[config.mk]
export PLATFORM = asap7
export DESIGN_NAME = ascon_program_sequencer_flat
export DESIGN_NICKNAME = d
export VERILOG_FILES = /design/src/rtl/ascon_program_sequencer_if.sv /design/src/rtl/ascon_program_sequencer.sv /design/src/flat_wrapper.sv
export SDC_FILE = /design/constraint.sdc
export NUM_CORES = 1
export LEC_CHECK = 0
export BUFFER_PORTS_ARGS = -buffer_cell BUFx2_ASAP7_75t_R
export CORE_AREA = 1.2 1.2 26.5 26.7
export CORNER = TC
export CTS_BUF_LIST = BUFx4_ASAP7_75t_R BUFx8_ASAP7_75t_R
export CTS_CLUSTER_SIZE = 30
export DETAILED_ROUTE_END_ITERATION = 8
export DIE_AREA = 0 0 27.7 27.9
export GPL_TIMING_DRIVEN = 1
export PLACE_DENSITY = 0.67
export SETUP_SLACK_MARGIN = 2.0
export SLEW_MARGIN = 40
export SYNTH_ARGS = -nofsm -noshare
export SYNTH_HDL_FRONTEND = slang
export SYNTH_SLANG_ARGS = --single-unit
[constraint.sdc]
# times in ps, capacitances in fF
create_clock -name clk -period 425 [get_ports clk]
set_input_delay 0 -clock clk [delete_from_list [all_inputs] [get_ports clk]]
set_output_delay 0 -clock clk [all_outputs]
set_load 5 [all_outputs]
[src/rtl/ascon_program_sequencer_if.sv]
// Signal bundle between ascon_program_sequencer (master) and its host, program/block
// memories and the ASCON core (slave).
interface ascon_program_sequencer_if #(
  parameter int WIDTH = 128,
  parameter int PC_W  = 5,
  parameter int BLK_W = 3
);
  logic             start;
  logic [PC_W-1:0]  prog_base;
  logic             busy;
  logic             done;
  logic             error;
  logic [PC_W-1:0]  imem_addr;
  logic [5:0]       imem_data;
  logic [BLK_W-1:0] dmem_addr;
  logic [WIDTH-1:0] dmem_data;
  logic [BLK_W-1:0] tmem_addr;
  logic [WIDTH-1:0] tmem_data;
  logic [5:0]       instruction;
  logic [WIDTH-1:0] data_block;
  logic [WIDTH-1:0] txt_block;
  logic             data_blk_en;
  logic             txt_blk_en;
  logic             core_next;
  logic [WIDTH-1:0] ascon_out;
  logic [WIDTH-1:0] out_data;
  logic             out_valid;
  logic [BLK_W-1:0] out_index;

  modport master (
    input  start, prog_base, imem_data, dmem_data, tmem_data, core_next, ascon_out,
    output busy, done, error, imem_addr, dmem_addr, tmem_addr, instruction,
           data_block, txt_block, data_blk_en, txt_blk_en, out_data, out_valid, out_index
  );

  modport slave (
    output start, prog_base, imem_data, dmem_data, tmem_data, core_next, ascon_out,
    input  busy, done, error, imem_addr, dmem_addr, tmem_addr, instruction,
           data_block, txt_block, data_blk_en, txt_blk_en, out_data, out_valid, out_index
  );
endinterface

[src/rtl/ascon_program_sequencer.sv]
// Program sequencer for the ASCON system core: fetches opcodes, pushes data/text blocks,
// waits on core ready and captures pulled outputs. Optional watchdog: ASCON_SEQ_TIMEOUT_EN.
module ascon_program_sequencer #(
  parameter int         WIDTH        = 128,
  parameter int         PC_W         = 5,
  parameter int         BLK_W        = 3,
  parameter logic [5:0] OP_DATA_PUSH = 6'h01,
  parameter logic [5:0] OP_TXT_PUSH  = 6'h02,
  parameter logic [5:0] OP_OUT_PULL  = 6'h03,
  parameter logic [5:0] OP_HALT      = 6'h3f,
  parameter int         TMO_W        = 16
) (
  input  logic                     clk,
  input  logic                     rstn,
  ascon_program_sequencer_if.master bus
);

  typedef enum logic [2:0] {
    S_RST_WAIT,
    S_IDLE,
    S_FETCH,
    S_DECODE,
    S_SETTLE,
    S_WAIT,
    S_DONE
  } state_t;

  state_t           r_state,       w_state_next;
  logic [PC_W-1:0]  r_pc,          w_pc_next;
  logic [BLK_W-1:0] r_dptr,        w_dptr_next;
  logic [BLK_W-1:0] r_tptr,        w_tptr_next;
  logic [BLK_W-1:0] r_pull_cnt,    w_pull_cnt_next;
  logic [5:0]       r_instruction, w_instruction_next;
  logic [WIDTH-1:0] r_data_block,  w_data_block_next;
  logic [WIDTH-1:0] r_txt_block,   w_txt_block_next;
  logic             r_data_en,     w_data_en_next;
  logic             r_txt_en,      w_txt_en_next;
  logic             r_busy,        w_busy_next;
  logic             r_done,        w_done_next;
  logic [WIDTH-1:0] r_out_data,    w_out_data_next;
  logic             r_out_valid,   w_out_valid_next;
  logic [BLK_W-1:0] r_out_index,   w_out_index_next;
`ifdef ASCON_SEQ_TIMEOUT_EN
  logic             r_error,       w_error_next;
  logic [TMO_W-1:0] r_tmo,         w_tmo_next;
  logic [TMO_W-1:0] w_tmo_inc;
`endif

  always_comb begin
    w_state_next       = r_state;
    w_pc_next          = r_pc;
    w_dptr_next        = r_dptr;
    w_tptr_next        = r_tptr;
    w_pull_cnt_next    = r_pull_cnt;
    w_instruction_next = r_instruction;
    w_data_block_next  = r_data_block;
    w_txt_block_next   = r_txt_block;
    w_data_en_next     = 1'b0;
    w_txt_en_next      = 1'b0;
    w_busy_next        = r_busy;
    w_done_next        = 1'b0;
    w_out_data_next    = r_out_data;
    w_out_valid_next   = 1'b0;
    w_out_index_next   = r_out_index;
`ifdef ASCON_SEQ_TIMEOUT_EN
    w_error_next       = r_error;
    w_tmo_next         = r_tmo;
    w_tmo_inc          = r_tmo + TMO_W'(1);
`endif

    case (r_state)
      S_RST_WAIT: begin
        if (bus.core_next) begin
          w_state_next = S_IDLE;
        end
      end

      S_IDLE: begin
        if (bus.start) begin
          w_pc_next       = bus.prog_base;
          w_dptr_next     = '0;
          w_tptr_next     = '0;
          w_pull_cnt_next = '0;
          w_busy_next     = 1'b1;
`ifdef ASCON_SEQ_TIMEOUT_EN
          w_error_next    = 1'b0;
`endif
          w_state_next    = S_FETCH;
        end
      end

      S_FETCH: begin
        w_state_next = S_DECODE;
      end

      // Block memories are addressed by the live pointers, so their data is valid here.
      S_DECODE: begin
        if (bus.imem_data == OP_HALT) begin
          w_done_next  = 1'b1;
          w_state_next = S_DONE;
        end else begin
          w_instruction_next = bus.imem_data;
          if (bus.imem_data == OP_DATA_PUSH) begin
            w_data_block_next = bus.dmem_data;
            w_data_en_next    = 1'b1;
            w_dptr_next       = r_dptr + BLK_W'(1);
          end else if (bus.imem_data == OP_TXT_PUSH) begin
            w_txt_block_next = bus.tmem_data;
            w_txt_en_next    = 1'b1;
            w_tptr_next      = r_tptr + BLK_W'(1);
          end
          w_state_next = S_SETTLE;
        end
      end

      // The core has not yet seen the new instruction, so its ready bit is stale here.
      S_SETTLE: begin
`ifdef ASCON_SEQ_TIMEOUT_EN
        w_tmo_next   = '0;
`endif
        w_state_next = S_WAIT;
      end

      S_WAIT: begin
        if (bus.core_next) begin
          if (r_instruction == OP_OUT_PULL) begin
            w_out_data_next  = bus.ascon_out;
            w_out_valid_next = 1'b1;
            w_out_index_next = r_pull_cnt;
            w_pull_cnt_next  = r_pull_cnt + BLK_W'(1);
          end
          w_pc_next    = r_pc + PC_W'(1);
          w_state_next = S_FETCH;
        end
`ifdef ASCON_SEQ_TIMEOUT_EN
        else if (&w_tmo_inc) begin
          w_instruction_next = OP_HALT;
          w_error_next       = 1'b1;
          w_busy_next        = 1'b0;
          w_state_next       = S_IDLE;
        end else begin
          w_tmo_next = w_tmo_inc;
        end
`endif
      end

      S_DONE: begin
        w_instruction_next = OP_HALT;
        w_busy_next        = 1'b0;
        w_state_next       = S_IDLE;
      end

      default: begin
        w_state_next = S_RST_WAIT;
      end
    endcase
  end

  always_ff @(posedge clk) begin
    if (!rstn) begin
      r_state       <= S_RST_WAIT;
      r_pc          <= '0;
      r_dptr        <= '0;
      r_tptr        <= '0;
      r_pull_cnt    <= '0;
      r_instruction <= OP_HALT;
      r_data_block  <= '0;
      r_txt_block   <= '0;
      r_data_en     <= 1'b0;
      r_txt_en      <= 1'b0;
      r_busy        <= 1'b0;
      r_done        <= 1'b0;
      r_out_data    <= '0;
      r_out_valid   <= 1'b0;
      r_out_index   <= '0;
`ifdef ASCON_SEQ_TIMEOUT_EN
      r_error       <= 1'b0;
      r_tmo         <= '0;
`endif
    end else begin
      r_state       <= w_state_next;
      r_pc          <= w_pc_next;
      r_dptr        <= w_dptr_next;
      r_tptr        <= w_tptr_next;
      r_pull_cnt    <= w_pull_cnt_next;
      r_instruction <= w_instruction_next;
      r_data_block  <= w_data_block_next;
      r_txt_block   <= w_txt_block_next;
      r_data_en     <= w_data_en_next;
      r_txt_en      <= w_txt_en_next;
      r_busy        <= w_busy_next;
      r_done        <= w_done_next;
      r_out_data    <= w_out_data_next;
      r_out_valid   <= w_out_valid_next;
      r_out_index   <= w_out_index_next;
`ifdef ASCON_SEQ_TIMEOUT_EN
      r_error       <= w_error_next;
      r_tmo         <= w_tmo_next;
`endif
    end
  end

  assign bus.imem_addr   = r_pc;
  assign bus.dmem_addr   = r_dptr;
  assign bus.tmem_addr   = r_tptr;
  assign bus.instruction = r_instruction;
  assign bus.data_block  = r_data_block;
  assign bus.txt_block   = r_txt_block;
  assign bus.data_blk_en = r_data_en;
  assign bus.txt_blk_en  = r_txt_en;
  assign bus.busy        = r_busy;
  assign bus.done        = r_done;
  assign bus.out_data    = r_out_data;
  assign bus.out_valid   = r_out_valid;
  assign bus.out_index   = r_out_index;
`ifdef ASCON_SEQ_TIMEOUT_EN
  assign bus.error       = r_error;
`else
  assign bus.error       = 1'b0;
`endif

endmodule

[src/flat_wrapper.sv]
// flat-port wrapper written by rule: the top's interface ports become plain ports
module ascon_program_sequencer_flat 
#(
  parameter int         WIDTH        = 128,
  parameter int         PC_W         = 5,
  parameter int         BLK_W        = 3,
  parameter logic [5:0] OP_DATA_PUSH = 6'h01,
  parameter logic [5:0] OP_TXT_PUSH  = 6'h02,
  parameter logic [5:0] OP_OUT_PULL  = 6'h03,
  parameter logic [5:0] OP_HALT      = 6'h3f,
  parameter int         TMO_W        = 16
)
  (clk, rstn, bus_start, bus_prog_base, bus_imem_data, bus_dmem_data, bus_tmem_data, bus_core_next, bus_ascon_out, bus_busy, bus_done, bus_error, bus_imem_addr, bus_dmem_addr, bus_tmem_addr, bus_instruction, bus_data_block, bus_txt_block, bus_data_blk_en, bus_txt_blk_en, bus_out_data, bus_out_valid, bus_out_index);
  ascon_program_sequencer_if #(.WIDTH(WIDTH), .PC_W(PC_W), .BLK_W(BLK_W)) bus_i ();
  input  logic clk;
  input  logic rstn;
  input wire logic [$bits(bus_i.start)-1:0] bus_start;
  input wire logic [$bits(bus_i.prog_base)-1:0] bus_prog_base;
  input wire logic [$bits(bus_i.imem_data)-1:0] bus_imem_data;
  input wire logic [$bits(bus_i.dmem_data)-1:0] bus_dmem_data;
  input wire logic [$bits(bus_i.tmem_data)-1:0] bus_tmem_data;
  input wire logic [$bits(bus_i.core_next)-1:0] bus_core_next;
  input wire logic [$bits(bus_i.ascon_out)-1:0] bus_ascon_out;
  output wire logic [$bits(bus_i.busy)-1:0] bus_busy;
  output wire logic [$bits(bus_i.done)-1:0] bus_done;
  output wire logic [$bits(bus_i.error)-1:0] bus_error;
  output wire logic [$bits(bus_i.imem_addr)-1:0] bus_imem_addr;
  output wire logic [$bits(bus_i.dmem_addr)-1:0] bus_dmem_addr;
  output wire logic [$bits(bus_i.tmem_addr)-1:0] bus_tmem_addr;
  output wire logic [$bits(bus_i.instruction)-1:0] bus_instruction;
  output wire logic [$bits(bus_i.data_block)-1:0] bus_data_block;
  output wire logic [$bits(bus_i.txt_block)-1:0] bus_txt_block;
  output wire logic [$bits(bus_i.data_blk_en)-1:0] bus_data_blk_en;
  output wire logic [$bits(bus_i.txt_blk_en)-1:0] bus_txt_blk_en;
  output wire logic [$bits(bus_i.out_data)-1:0] bus_out_data;
  output wire logic [$bits(bus_i.out_valid)-1:0] bus_out_valid;
  output wire logic [$bits(bus_i.out_index)-1:0] bus_out_index;
  assign bus_i.start = bus_start;
  assign bus_i.prog_base = bus_prog_base;
  assign bus_i.imem_data = bus_imem_data;
  assign bus_i.dmem_data = bus_dmem_data;
  assign bus_i.tmem_data = bus_tmem_data;
  assign bus_i.core_next = bus_core_next;
  assign bus_i.ascon_out = bus_ascon_out;
  assign bus_busy = bus_i.busy;
  assign bus_done = bus_i.done;
  assign bus_error = bus_i.error;
  assign bus_imem_addr = bus_i.imem_addr;
  assign bus_dmem_addr = bus_i.dmem_addr;
  assign bus_tmem_addr = bus_i.tmem_addr;
  assign bus_instruction = bus_i.instruction;
  assign bus_data_block = bus_i.data_block;
  assign bus_txt_block = bus_i.txt_block;
  assign bus_data_blk_en = bus_i.data_blk_en;
  assign bus_txt_blk_en = bus_i.txt_blk_en;
  assign bus_out_data = bus_i.out_data;
  assign bus_out_valid = bus_i.out_valid;
  assign bus_out_index = bus_i.out_index;
  ascon_program_sequencer #(.WIDTH(WIDTH), .PC_W(PC_W), .BLK_W(BLK_W), .OP_DATA_PUSH(OP_DATA_PUSH), .OP_TXT_PUSH(OP_TXT_PUSH), .OP_OUT_PULL(OP_OUT_PULL), .OP_HALT(OP_HALT), .TMO_W(TMO_W)) u_core (.clk(clk), .rstn(rstn), .bus(bus_i));
endmodule
==> results of run 1 <==
## tightest hold or removal path, stage by stage
cell	delay (ps)
BUFx2	15
BUFx2	17
BUFx2	17
OA211x2	30
BUFx2	19
## through the flow
step           area, sq um  util [%]
2_1_floorplan          244         -
3_3_place_gp           300      47.4
3_5_place_dp           300      47.4
4_1_cts                355      56.1
5_1_grt                408      64.4
6_report               408      64.4
## power by group through the flow
stage          Clock (mW)  Sequential (mW)  Combinational, mW
2_1_floorplan           0             1.20             0.0434
3_3_place_gp            0             1.20              0.111
3_5_place_dp            0             1.20              0.112
4_1_cts             0.994             1.17              0.174
5_1_grt              1.04             1.17              0.272
6_report            0.998             1.17              0.263
## routing by layer
metal  global-route usage, %  vias to the layer above
M1                         -                    10171
M2                      23.9                    13655
M3                      22.9                     2567
M4                      7.48                      598
M5                      5.68                       10
M6                         0                        2
M7                         0                        -
## placed cells by master, fill, tap and decap left out
cell / count
BUFx3: 13
OR2x2: 138
INVx2: 6
OR4x1: 2
TIELOx1: 1
OA21x2: 19
BUFx6f: 8
AND4x1: 3
BUFx4: 19
AO32x1: 1
OA211x2: 396
INVx3: 3
OR3x2: 1
AOI211x1: 1
OAI21x1: 2
AND2x2: 20
BUFx24: 3
NAND3x1: 1
BUFx16f: 3
OR5x1: 1
AOI21x1: 2
AO21x1: 15
INVx1: 420
NOR3x1: 1
AND5x1: 3
AND3x1: 13
INVx4: 3
NOR2x1: 14
BUFx2: 2083
NAND2x1: 137
OR3x1: 132
AO211x2: 1
BUFx10: 3
BUFx8: 60
DFFHQNx1: 415
## worst paths after layout
check | startpoint | end | depth (start not counted)
max | u_core.r_state[1]$_SDFFE_PN0P_ | u_core.bus.data_block[95]$_SDFFE_PN0P_ | 6
min | bus_dmem_data[2] | u_core.bus.data_block[2]$_SDFFE_PN0P_ | 5
max reg2reg | u_core.r_state[1]$_SDFFE_PN0P_ | u_core.bus.data_block[95]$_SDFFE_PN0P_ | 6
min reg2reg | u_core.bus.out_index[0]$_SDFFE_PN0P_ | u_core.bus.out_index[0]$_SDFFE_PN0P_ | 1
## registers in the layout, summed over array words and instances, names as in the netlist, 3 cells and up
signal,flops
u_core.bus.data_block,128
u_core.bus.out_data,128
u_core.bus.txt_block,128
u_core.bus.instruction,6
u_core.bus.imem_addr,5
u_core.bus.dmem_addr,3
u_core.bus.out_index,3
u_core.bus.tmem_addr,3
u_core.r_pull_cnt,3
u_core.r_state,3
## logic make-up after synthesis
| kind of cell | count (synthesis) | share of synthesized area, % |
|---|---|---|
| buffers and inverters | 571 | 12.7 |
| AND/OR/NAND/NOR | 466 | 16.9 |
| AO/OA/AOI/OAI | 437 | 20.7 |
| flip-flops | 415 | 49.7 |
| other | 1 | 0.0180 |
## what timing repair did
action,4_1_cts,5_1_grt
hold buffers,580,697
gates resized for setup,0,0
hold endpoints to repair,405,343
## layout make-up
type | count | share of cell area, %
Timing Repair Buffer | 2113 | 38.5
Sequential cell | 415 | 29.7
Multi-Input combinational cell | 903 | 22.4
Inverter | 421 | 4.52
Clock buffer | 79 | 3.05
Tap cell | 233 | 1.66
Clock inverter | 11 | 0.189
Tie cell | 1 | 0.0107
==> flow_summary.toml, run 1 <==
[timing]
fin_crit_sh_pct = 98.7
final.setup.tns_ps = 0
rsz0062_at_grt = "false"
fin_hold_ws_ps = -3.05
slew_viol_final = 0
final_hold_viol_count = 35
slew_headroom_pct = 24.5
setup_viol = 0
worstMarginPinSlew_ps = 242
setup_ws_ps = 5.48
post-route-min-period_ps = 420
fmax_mhz = 2380
fin_skew_ps = 5.13

[cells_and_area]
areaGrowthSynthToFinish_pct = 67.5
drive_gt1_share_pct = 70.5
multi_input_area_sq_um = 91.5
fillers = 2503
nNetsFinal = 4305
diodes = 0
fin_cells = 4176
layout.area.seq_sq_um = 121

[synth]
yosys.area.top_type = "DFFHQNx1"
yosysMostFrequentCell = "INVx1"
yosys.area.top_type_share_pct = 49.7
synth-main-ff-cell = "DFFHQNx1"
syn_nets = 2289
async_flop_share_pct = 0
synth_cells = 1890
ys_top_cells_by_count = "INVx1, DFFHQNx1, OA211x2"
syn_area_per_cell_sq_um = 0.129
ys_seq_elements = 415
ys_warn_count = 1
synth.area.top_cells = "DFFHQNx1, OA211x2, INVx1, OR2x2, NAND2x1"
netlist_area_sq_um = 244
synthDistinctLibCells = 30
ys_seq_area_share_pct = 49.7

[die]
num_io_pins = 809
coreArea_sq_um = 633
die_w_microns = 27.7
dieArea_sq_um = 773
start_util_pct = 38.5
die_y_microns = 27.9
num_rows = 93

[clock_tree]
numClockSinks = 415
htreeDepth = 2
cts_setup_buffers = 0
cts_buffer_depth = 3
cts_tree = "built"
cts_buffers = 51
clk_latency_ps = 87
clk_pin_slew_worst_paths_ps = 15
root_buffer = "BUFx8"

[setup_path]
criticalPathCategory = "reg2reg"
crit_arrival_ps = 494
required_ps = 499
crit_chain = "OR2x2, OR5x1, BUFx24, NAND2x1, OA211x2, BUFx2"
slowest_delay_ps = 76
critPathCaptureType = "register"
cp_top_family = "simple AND/OR/NAND/NOR gates"
cp_num_buf_inv = 2
rrSetupSlack_ps = 5
cp_max_fo = 167
start_kind = "register"
slowest_stage = "OR5x1"

[outcome]
violations = "hold timing"
status = "complete, but fails checks"

[global_routing]
grt_pass1_vias = 21830
grt_max_degree = 168
grt_pass1_wl_mm = 11.9
grt_use_total_pct = 12.1
overflow = 0

[job]
maxCapViolCount = 0

[power]
p_leak_nw = 457
switchingPower_mw = 0.534
seq_power_share_pct = 48.1
clkPwrFrac_pct = 41.1
power_mw = 2.43
pwr_density_cell_nw_per_um2 = 5950
swShare_pct = 22.0
peakVddDrop_v = 0.00310
comb_power_share_pct = 10.8
intPower_mw = 1.89

[placement]
dp.cells = 2804
preCtsSetupSlack_ps = 86.9
gp_congestion = 0.602
io_buffer_count = 807
dpl.hpwl_mm = 5.66

[route]
routed.top_layer = "M7"
dr_total_vias = 27003
drt_iter0_drc = 666
first_pass_iters = 4
m3WireLength_mm = 4.60
post_drt_wl_per_cell_microns = 2.31
drc = 0
wl_m2_mm = 2.89
final_antenna_net_count = 0
wirelength_mm = 9.63
routed_via_density = 6.47
dr_wl_m4_mm = 1.46

[hold_path]
hp-class = "in2reg"
No activity file was read; power rests on OpenSTA's default activity.
==> run 2, diff against run 1 <==
CELL_PAD_IN_SITES_DETAIL_PLACEMENT = 0   (was not set)
CELL_PAD_IN_SITES_GLOBAL_PLACEMENT = 1   (was not set)
PLACE_DENSITY = 0.85   (was 0.67)
==> flow_summary.toml, run 2 (same netlist as run 1, synthesis figures left out) <==
[clock_tree]
htreeDepth = 2
root_buffer = "BUFx8"
clk_latency_ps = 88
cts_buffer_depth = 3
clk_pin_slew_worst_paths_ps = 16
cts_tree = "built"
cts_buffers = 50
numClockSinks = 415

[route]
post_drt_wl_per_cell_microns = 2.32
routed_via_density = 6.49
wl_m2_mm = 2.82
drt_iter0_drc = 775
m3WireLength_mm = 4.75
first_pass_iters = 4
dr_total_vias = 27061
final_antenna_net_count = 0
wirelength_mm = 9.67
dr_wl_m4_mm = 1.44
drc = 0

[cells_and_area]
diodes = 0
drive_gt1_share_pct = 70.4
final_cell_mix = "BUFx2, INVx1, DFFHQNx1"
areaGrowthSynthToFinish_pct = 67.6
stdcell_area_sq_um = 408
nNetsFinal = 4308
fin_cells = 4171
final_common_cell = "BUFx2"

[die]
dieArea_sq_um = 773
num_rows = 93
num_io_pins = 809
die_w_microns = 27.7
coreArea_sq_um = 633
die_y_microns = 27.9
start_util_pct = 38.5

[timing]
setup_viol = 0
slew_headroom_pct = 39.1
final.setup.tns_ps = 0
fin_skew_ps = 6.00
slew_viol_final = 0
fin_crit_sh_pct = 99.8
final_hold_viol_count = 97
rsz0062_at_grt = "false"
fmax_mhz = 2360
worstMarginPinSlew_ps = 195
fin_hold_ws_ps = -16.6
post-route-min-period_ps = 424

[power]
clkPwrFrac_pct = 40.3
pwr_density_cell_nw_per_um2 = 5840
intPower_mw = 1.86
peakVddDrop_v = 0.00261
p_leak_nw = 461
comb_power_share_pct = 10.7
seq_power_share_pct = 49.0
swShare_pct = 21.8
switchingPower_mw = 0.519

[outcome]
violations = "hold timing"
status = "complete, but fails checks"

[setup_path]
critPathCaptureType = "register"
cp_num_buf_inv = 3
cp_max_fo = 122
slowest_stage = "DFFHQNx1"
required_ps = 499
crit_arrival_ps = 498
cp_common_cell = "BUFx24"
criticalPathCategory = "reg2reg"
crit_chain = "OR2x2, OR5x1, BUFx24, BUFx24, NAND2x1, OA211x2, BUFx2"
slowest_delay_ps = 69
start_kind = "register"
cp_top_family = "simple AND/OR/NAND/NOR gates"

[global_routing]
grt_pass1_vias = 22010
overflow = 0
grt_max_degree = 136
grt_pass1_wl_mm = 12.0
grt_use_total_pct = 12.2

[hold_path]
hp-class = "in2reg"

[job]
maxCapViolCount = 0

[placement]
dp.cells = 2810
io_buffer_count = 807
gp_congestion = 0.605
post_dp_cell_area_sq_um = 301
dpl.hpwl_mm = 5.78
==> run 2: cell types whose count changed in the layout (fill, tap and decap cells not counted), sizes merged <==
cell,change
INV,-5
==> run 2: final timing paths <==
kind / start / to / slack, ps / cells past startpoint
min reg2reg: u_core.bus.out_index[0]$_SDFFE_PN0P_ / u_core.bus.out_index[0]$_SDFFE_PN0P_ / 58 / 1
max reg2reg: u_core.r_state[1]$_SDFFE_PN0P_ / u_core.bus.data_block[97]$_SDFFE_PN0P_ / 1 / 7
min: rstn / u_core.bus.out_data[18]$_SDFFE_PN0P_ / -17 / 3
max: u_core.r_state[1]$_SDFFE_PN0P_ / u_core.bus.data_block[97]$_SDFFE_PN0P_ / 1 / 7
==> run 2: tightest hold or removal path, stage by stage <==
cell and delay, ps:
BUFx6f 23, OA211x2 31, BUFx2 17
==> run 2: cell type report <==
cell class,count,area [sq um]
tie,1,0.0437
clock inverter,6,0.437
sequential,415,121
timing repair buffer,2117,158
clock buffer,75,12.0
tap,233,6.79
inverter,421,18.4
multi-input combinational,903,91.5
fill,2450,225
==> run 2: routing by layer <==
metal  up-vias  GRT usage, %  part of all wire, %
M2       13651          23.9                   29
M1       10169             -                    -
M5           4          5.46                  6.8
M3        2620          23.6                   49
M6           0             0                    0
M7           -             0                    0
M4         617          7.19                   15
==> run 2: power groups by stage <==
stage / clock network, mW / logic, mW / registers, mW
after floorplan: 0 / 0.0434 / 1.20
after global routing: 1.00 / 0.264 / 1.17
final: 0.962 / 0.255 / 1.17
after CTS: 0.957 / 0.177 / 1.17
after detailed placement: 0 / 0.114 / 1.20
after global placement: 0 / 0.111 / 1.20
==> run 2: per-stage QoR <==
stage / hold slack, ps / setup WS [ps] / utilization (%) / power, mW
2_1_floorplan: 14.1 / 136 / - / 1.25
3_3_place_gp: 35.8 / 95.8 / 47.4 / 1.32
3_5_place_dp: 35.9 / 89.9 / 47.6 / 1.32
4_1_cts: -44.3 / 77.8 / 56.2 / 2.30
5_1_grt: -15.5 / 32.2 / 64.5 / 2.43
6_report: -16.6 / 0.955 / 64.5 / 2.38
==> run 2: timing repair <==
item,in CTS,in global routing
resized for setup,0,0
endpoints found under the hold margin,404,336
hold buffers,580,696
setup buffers,0,0
endpoints found under the setup margin,0,0
==> run 3, diff against run 2 <==
CORE_AREA = not set   (was 1.2 1.2 26.5 26.7)
CORE_MARGIN = 1.2   (was not set)
CORE_UTILIZATION = 38   (was not set)
DIE_AREA = not set   (was 0 0 27.7 27.9)
PLACE_DENSITY = 0.84   (was 0.85)
SETUP_SLACK_MARGIN = 10.0   (was 2.0)
clock period = 412 ps   (was 425 ps; I/O delays follow)
==> flow_summary.toml, run 3 (same netlist as run 1, synthesis figures left out) <==
[outcome]
status = "complete, but fails checks"
violations = "hold timing"

[timing]
fin_crit_sh_pct = 95.6
final.setup.tns_ps = 0
setup_viol = 0
slew_viol_final = 0
fin_skew_ps = 5.80
fmax_mhz = 2540
fin_hold_ws_ps = -5.41
worstMarginPinSlew_ps = 243
rsz0062_at_grt = "false"
final_hold_viol_count = 37
setup_ws_ps = 18.1
slew_headroom_pct = 24.0
post-route-min-period_ps = 394

[cells_and_area]
nNetsFinal = 4300
diodes = 0
areaGrowthSynthToFinish_pct = 67.2
stdcell_area_sq_um = 407
fin_cells = 4168
final_cell_mix = "BUFx2, INVx1, DFFHQNx1"
post-route-util_pct = 64.2
final_common_cell = "BUFx2"
drive_gt1_share_pct = 70.4

[die]
dieArea_sq_um = 768
coreArea_sq_um = 635
start_util_pct = 38.4
num_io_pins = 809
num_rows = 93
die_y_microns = 27.7
die_w_microns = 27.7

[global_routing]
grt_use_total_pct = 12.3
grt_pass1_vias = 22057
overflow = 0
grt_pass1_wl_mm = 12.1
grt_max_degree = 131

[route]
dr_total_vias = 27290
m3WireLength_mm = 4.76
routed_via_density = 6.55
drc = 0
post_drt_wl_per_cell_microns = 2.35
wirelength_mm = 9.81
wl_m2_mm = 2.78
first_pass_iters = 4
final_antenna_net_count = 0
dr_wl_m4_mm = 1.55
drt_iter0_drc = 597

[setup_path]
worstRegToRegCells = 8
critPathCaptureType = "register"
crit_arrival_ps = 473
cp_max_fo = 78
required_ps = 491
criticalPathCategory = "reg2reg"
start_kind = "register"

[placement]
post_dp_cell_area_sq_um = 300
preCtsSetupSlack_ps = 54.6
dp.cells = 2803
gp_congestion = 0.594
io_buffer_count = 807
dpl.hpwl_mm = 5.63

[job]
maxCapViolCount = 0

[clock_tree]
cts_buffer_depth = 3
cts_setup_buffers = 0
htreeDepth = 2
cts_buffers = 51
clk_latency_ps = 87
cts_tree = "built"
clk_pin_slew_worst_paths_ps = 18
numClockSinks = 415
root_buffer = "BUFx8"

[power]
switchingPower_mw = 0.547
p_leak_nw = 454
intPower_mw = 1.95
pwr_density_cell_nw_per_um2 = 6140
clkPwrFrac_pct = 41.1
seq_power_share_pct = 48.1
swShare_pct = 21.9
peakVddDrop_v = 0.00314
power_mw = 2.50
comb_power_share_pct = 10.8

[hold_path]
holdPathStages = 5
hp-class = "in2reg"
[run 3: area by class of cell]
class,count,area [sq um]
Multi-Input combinational cell,903,91.6
Clock inverter,11,0.744
Timing Repair Buffer,2108,156
Sequential cell,415,121
Inverter,421,18.4
Clock buffer,76,12.4
Tap cell,233,6.79
Tie cell,1,0.0437
Fill cell,2510,227
[run 3: what timing repair did]
action / CTS / global route
endpoints found under the setup margin: 0 / 32
resized for setup: 0 / 1
hold endpoints to repair: 411 / 350
hold buffers: 580 / 695
[run 3: metal layers]
layer / vias to the layer above / global-route usage, %
M1: 10158 / -
M6: 2 / 0.169
M4: 644 / 7.59
M7: - / 0
M3: 2711 / 23.3
M5: 10 / 6.01
M2: 13765 / 24.0
[run 3: worst paths after layout]
path	startpoint	to	slack [ps]
worst max-delay path	u_core.r_state[0]$_SDFFE_PN0P_	u_core.bus.out_data[39]$_SDFFE_PN0P_	18
worst min register to register	u_core.bus.out_index[0]$_SDFFE_PN0P_	u_core.bus.out_index[0]$_SDFFE_PN0P_	60
worst min-delay path	bus_dmem_data[121]	u_core.bus.data_block[121]$_SDFFE_PN0P_	-5
worst max register to register	u_core.r_state[0]$_SDFFE_PN0P_	u_core.bus.out_data[39]$_SDFFE_PN0P_	18
[run 3: critical path, stage by stage (launching register included)]
cell and delay (ps):
DFFHQNx1 66, INVx1 30, AND3x2 51, NAND3x1 17
BUFx10 31, BUFx24 50, OR2x2 42, BUFx2 19
OA211x2 34
[run 3: power groups by stage]
stage	Combinational, mW	Clock [mW]	Sequential, mW
floorplan	0.0447	0	1.24
global placement	0.114	0	1.24
detailed placement	0.115	0	1.24
CTS	0.178	1.02	1.20
global route	0.280	1.07	1.20
finish	0.271	1.03	1.20
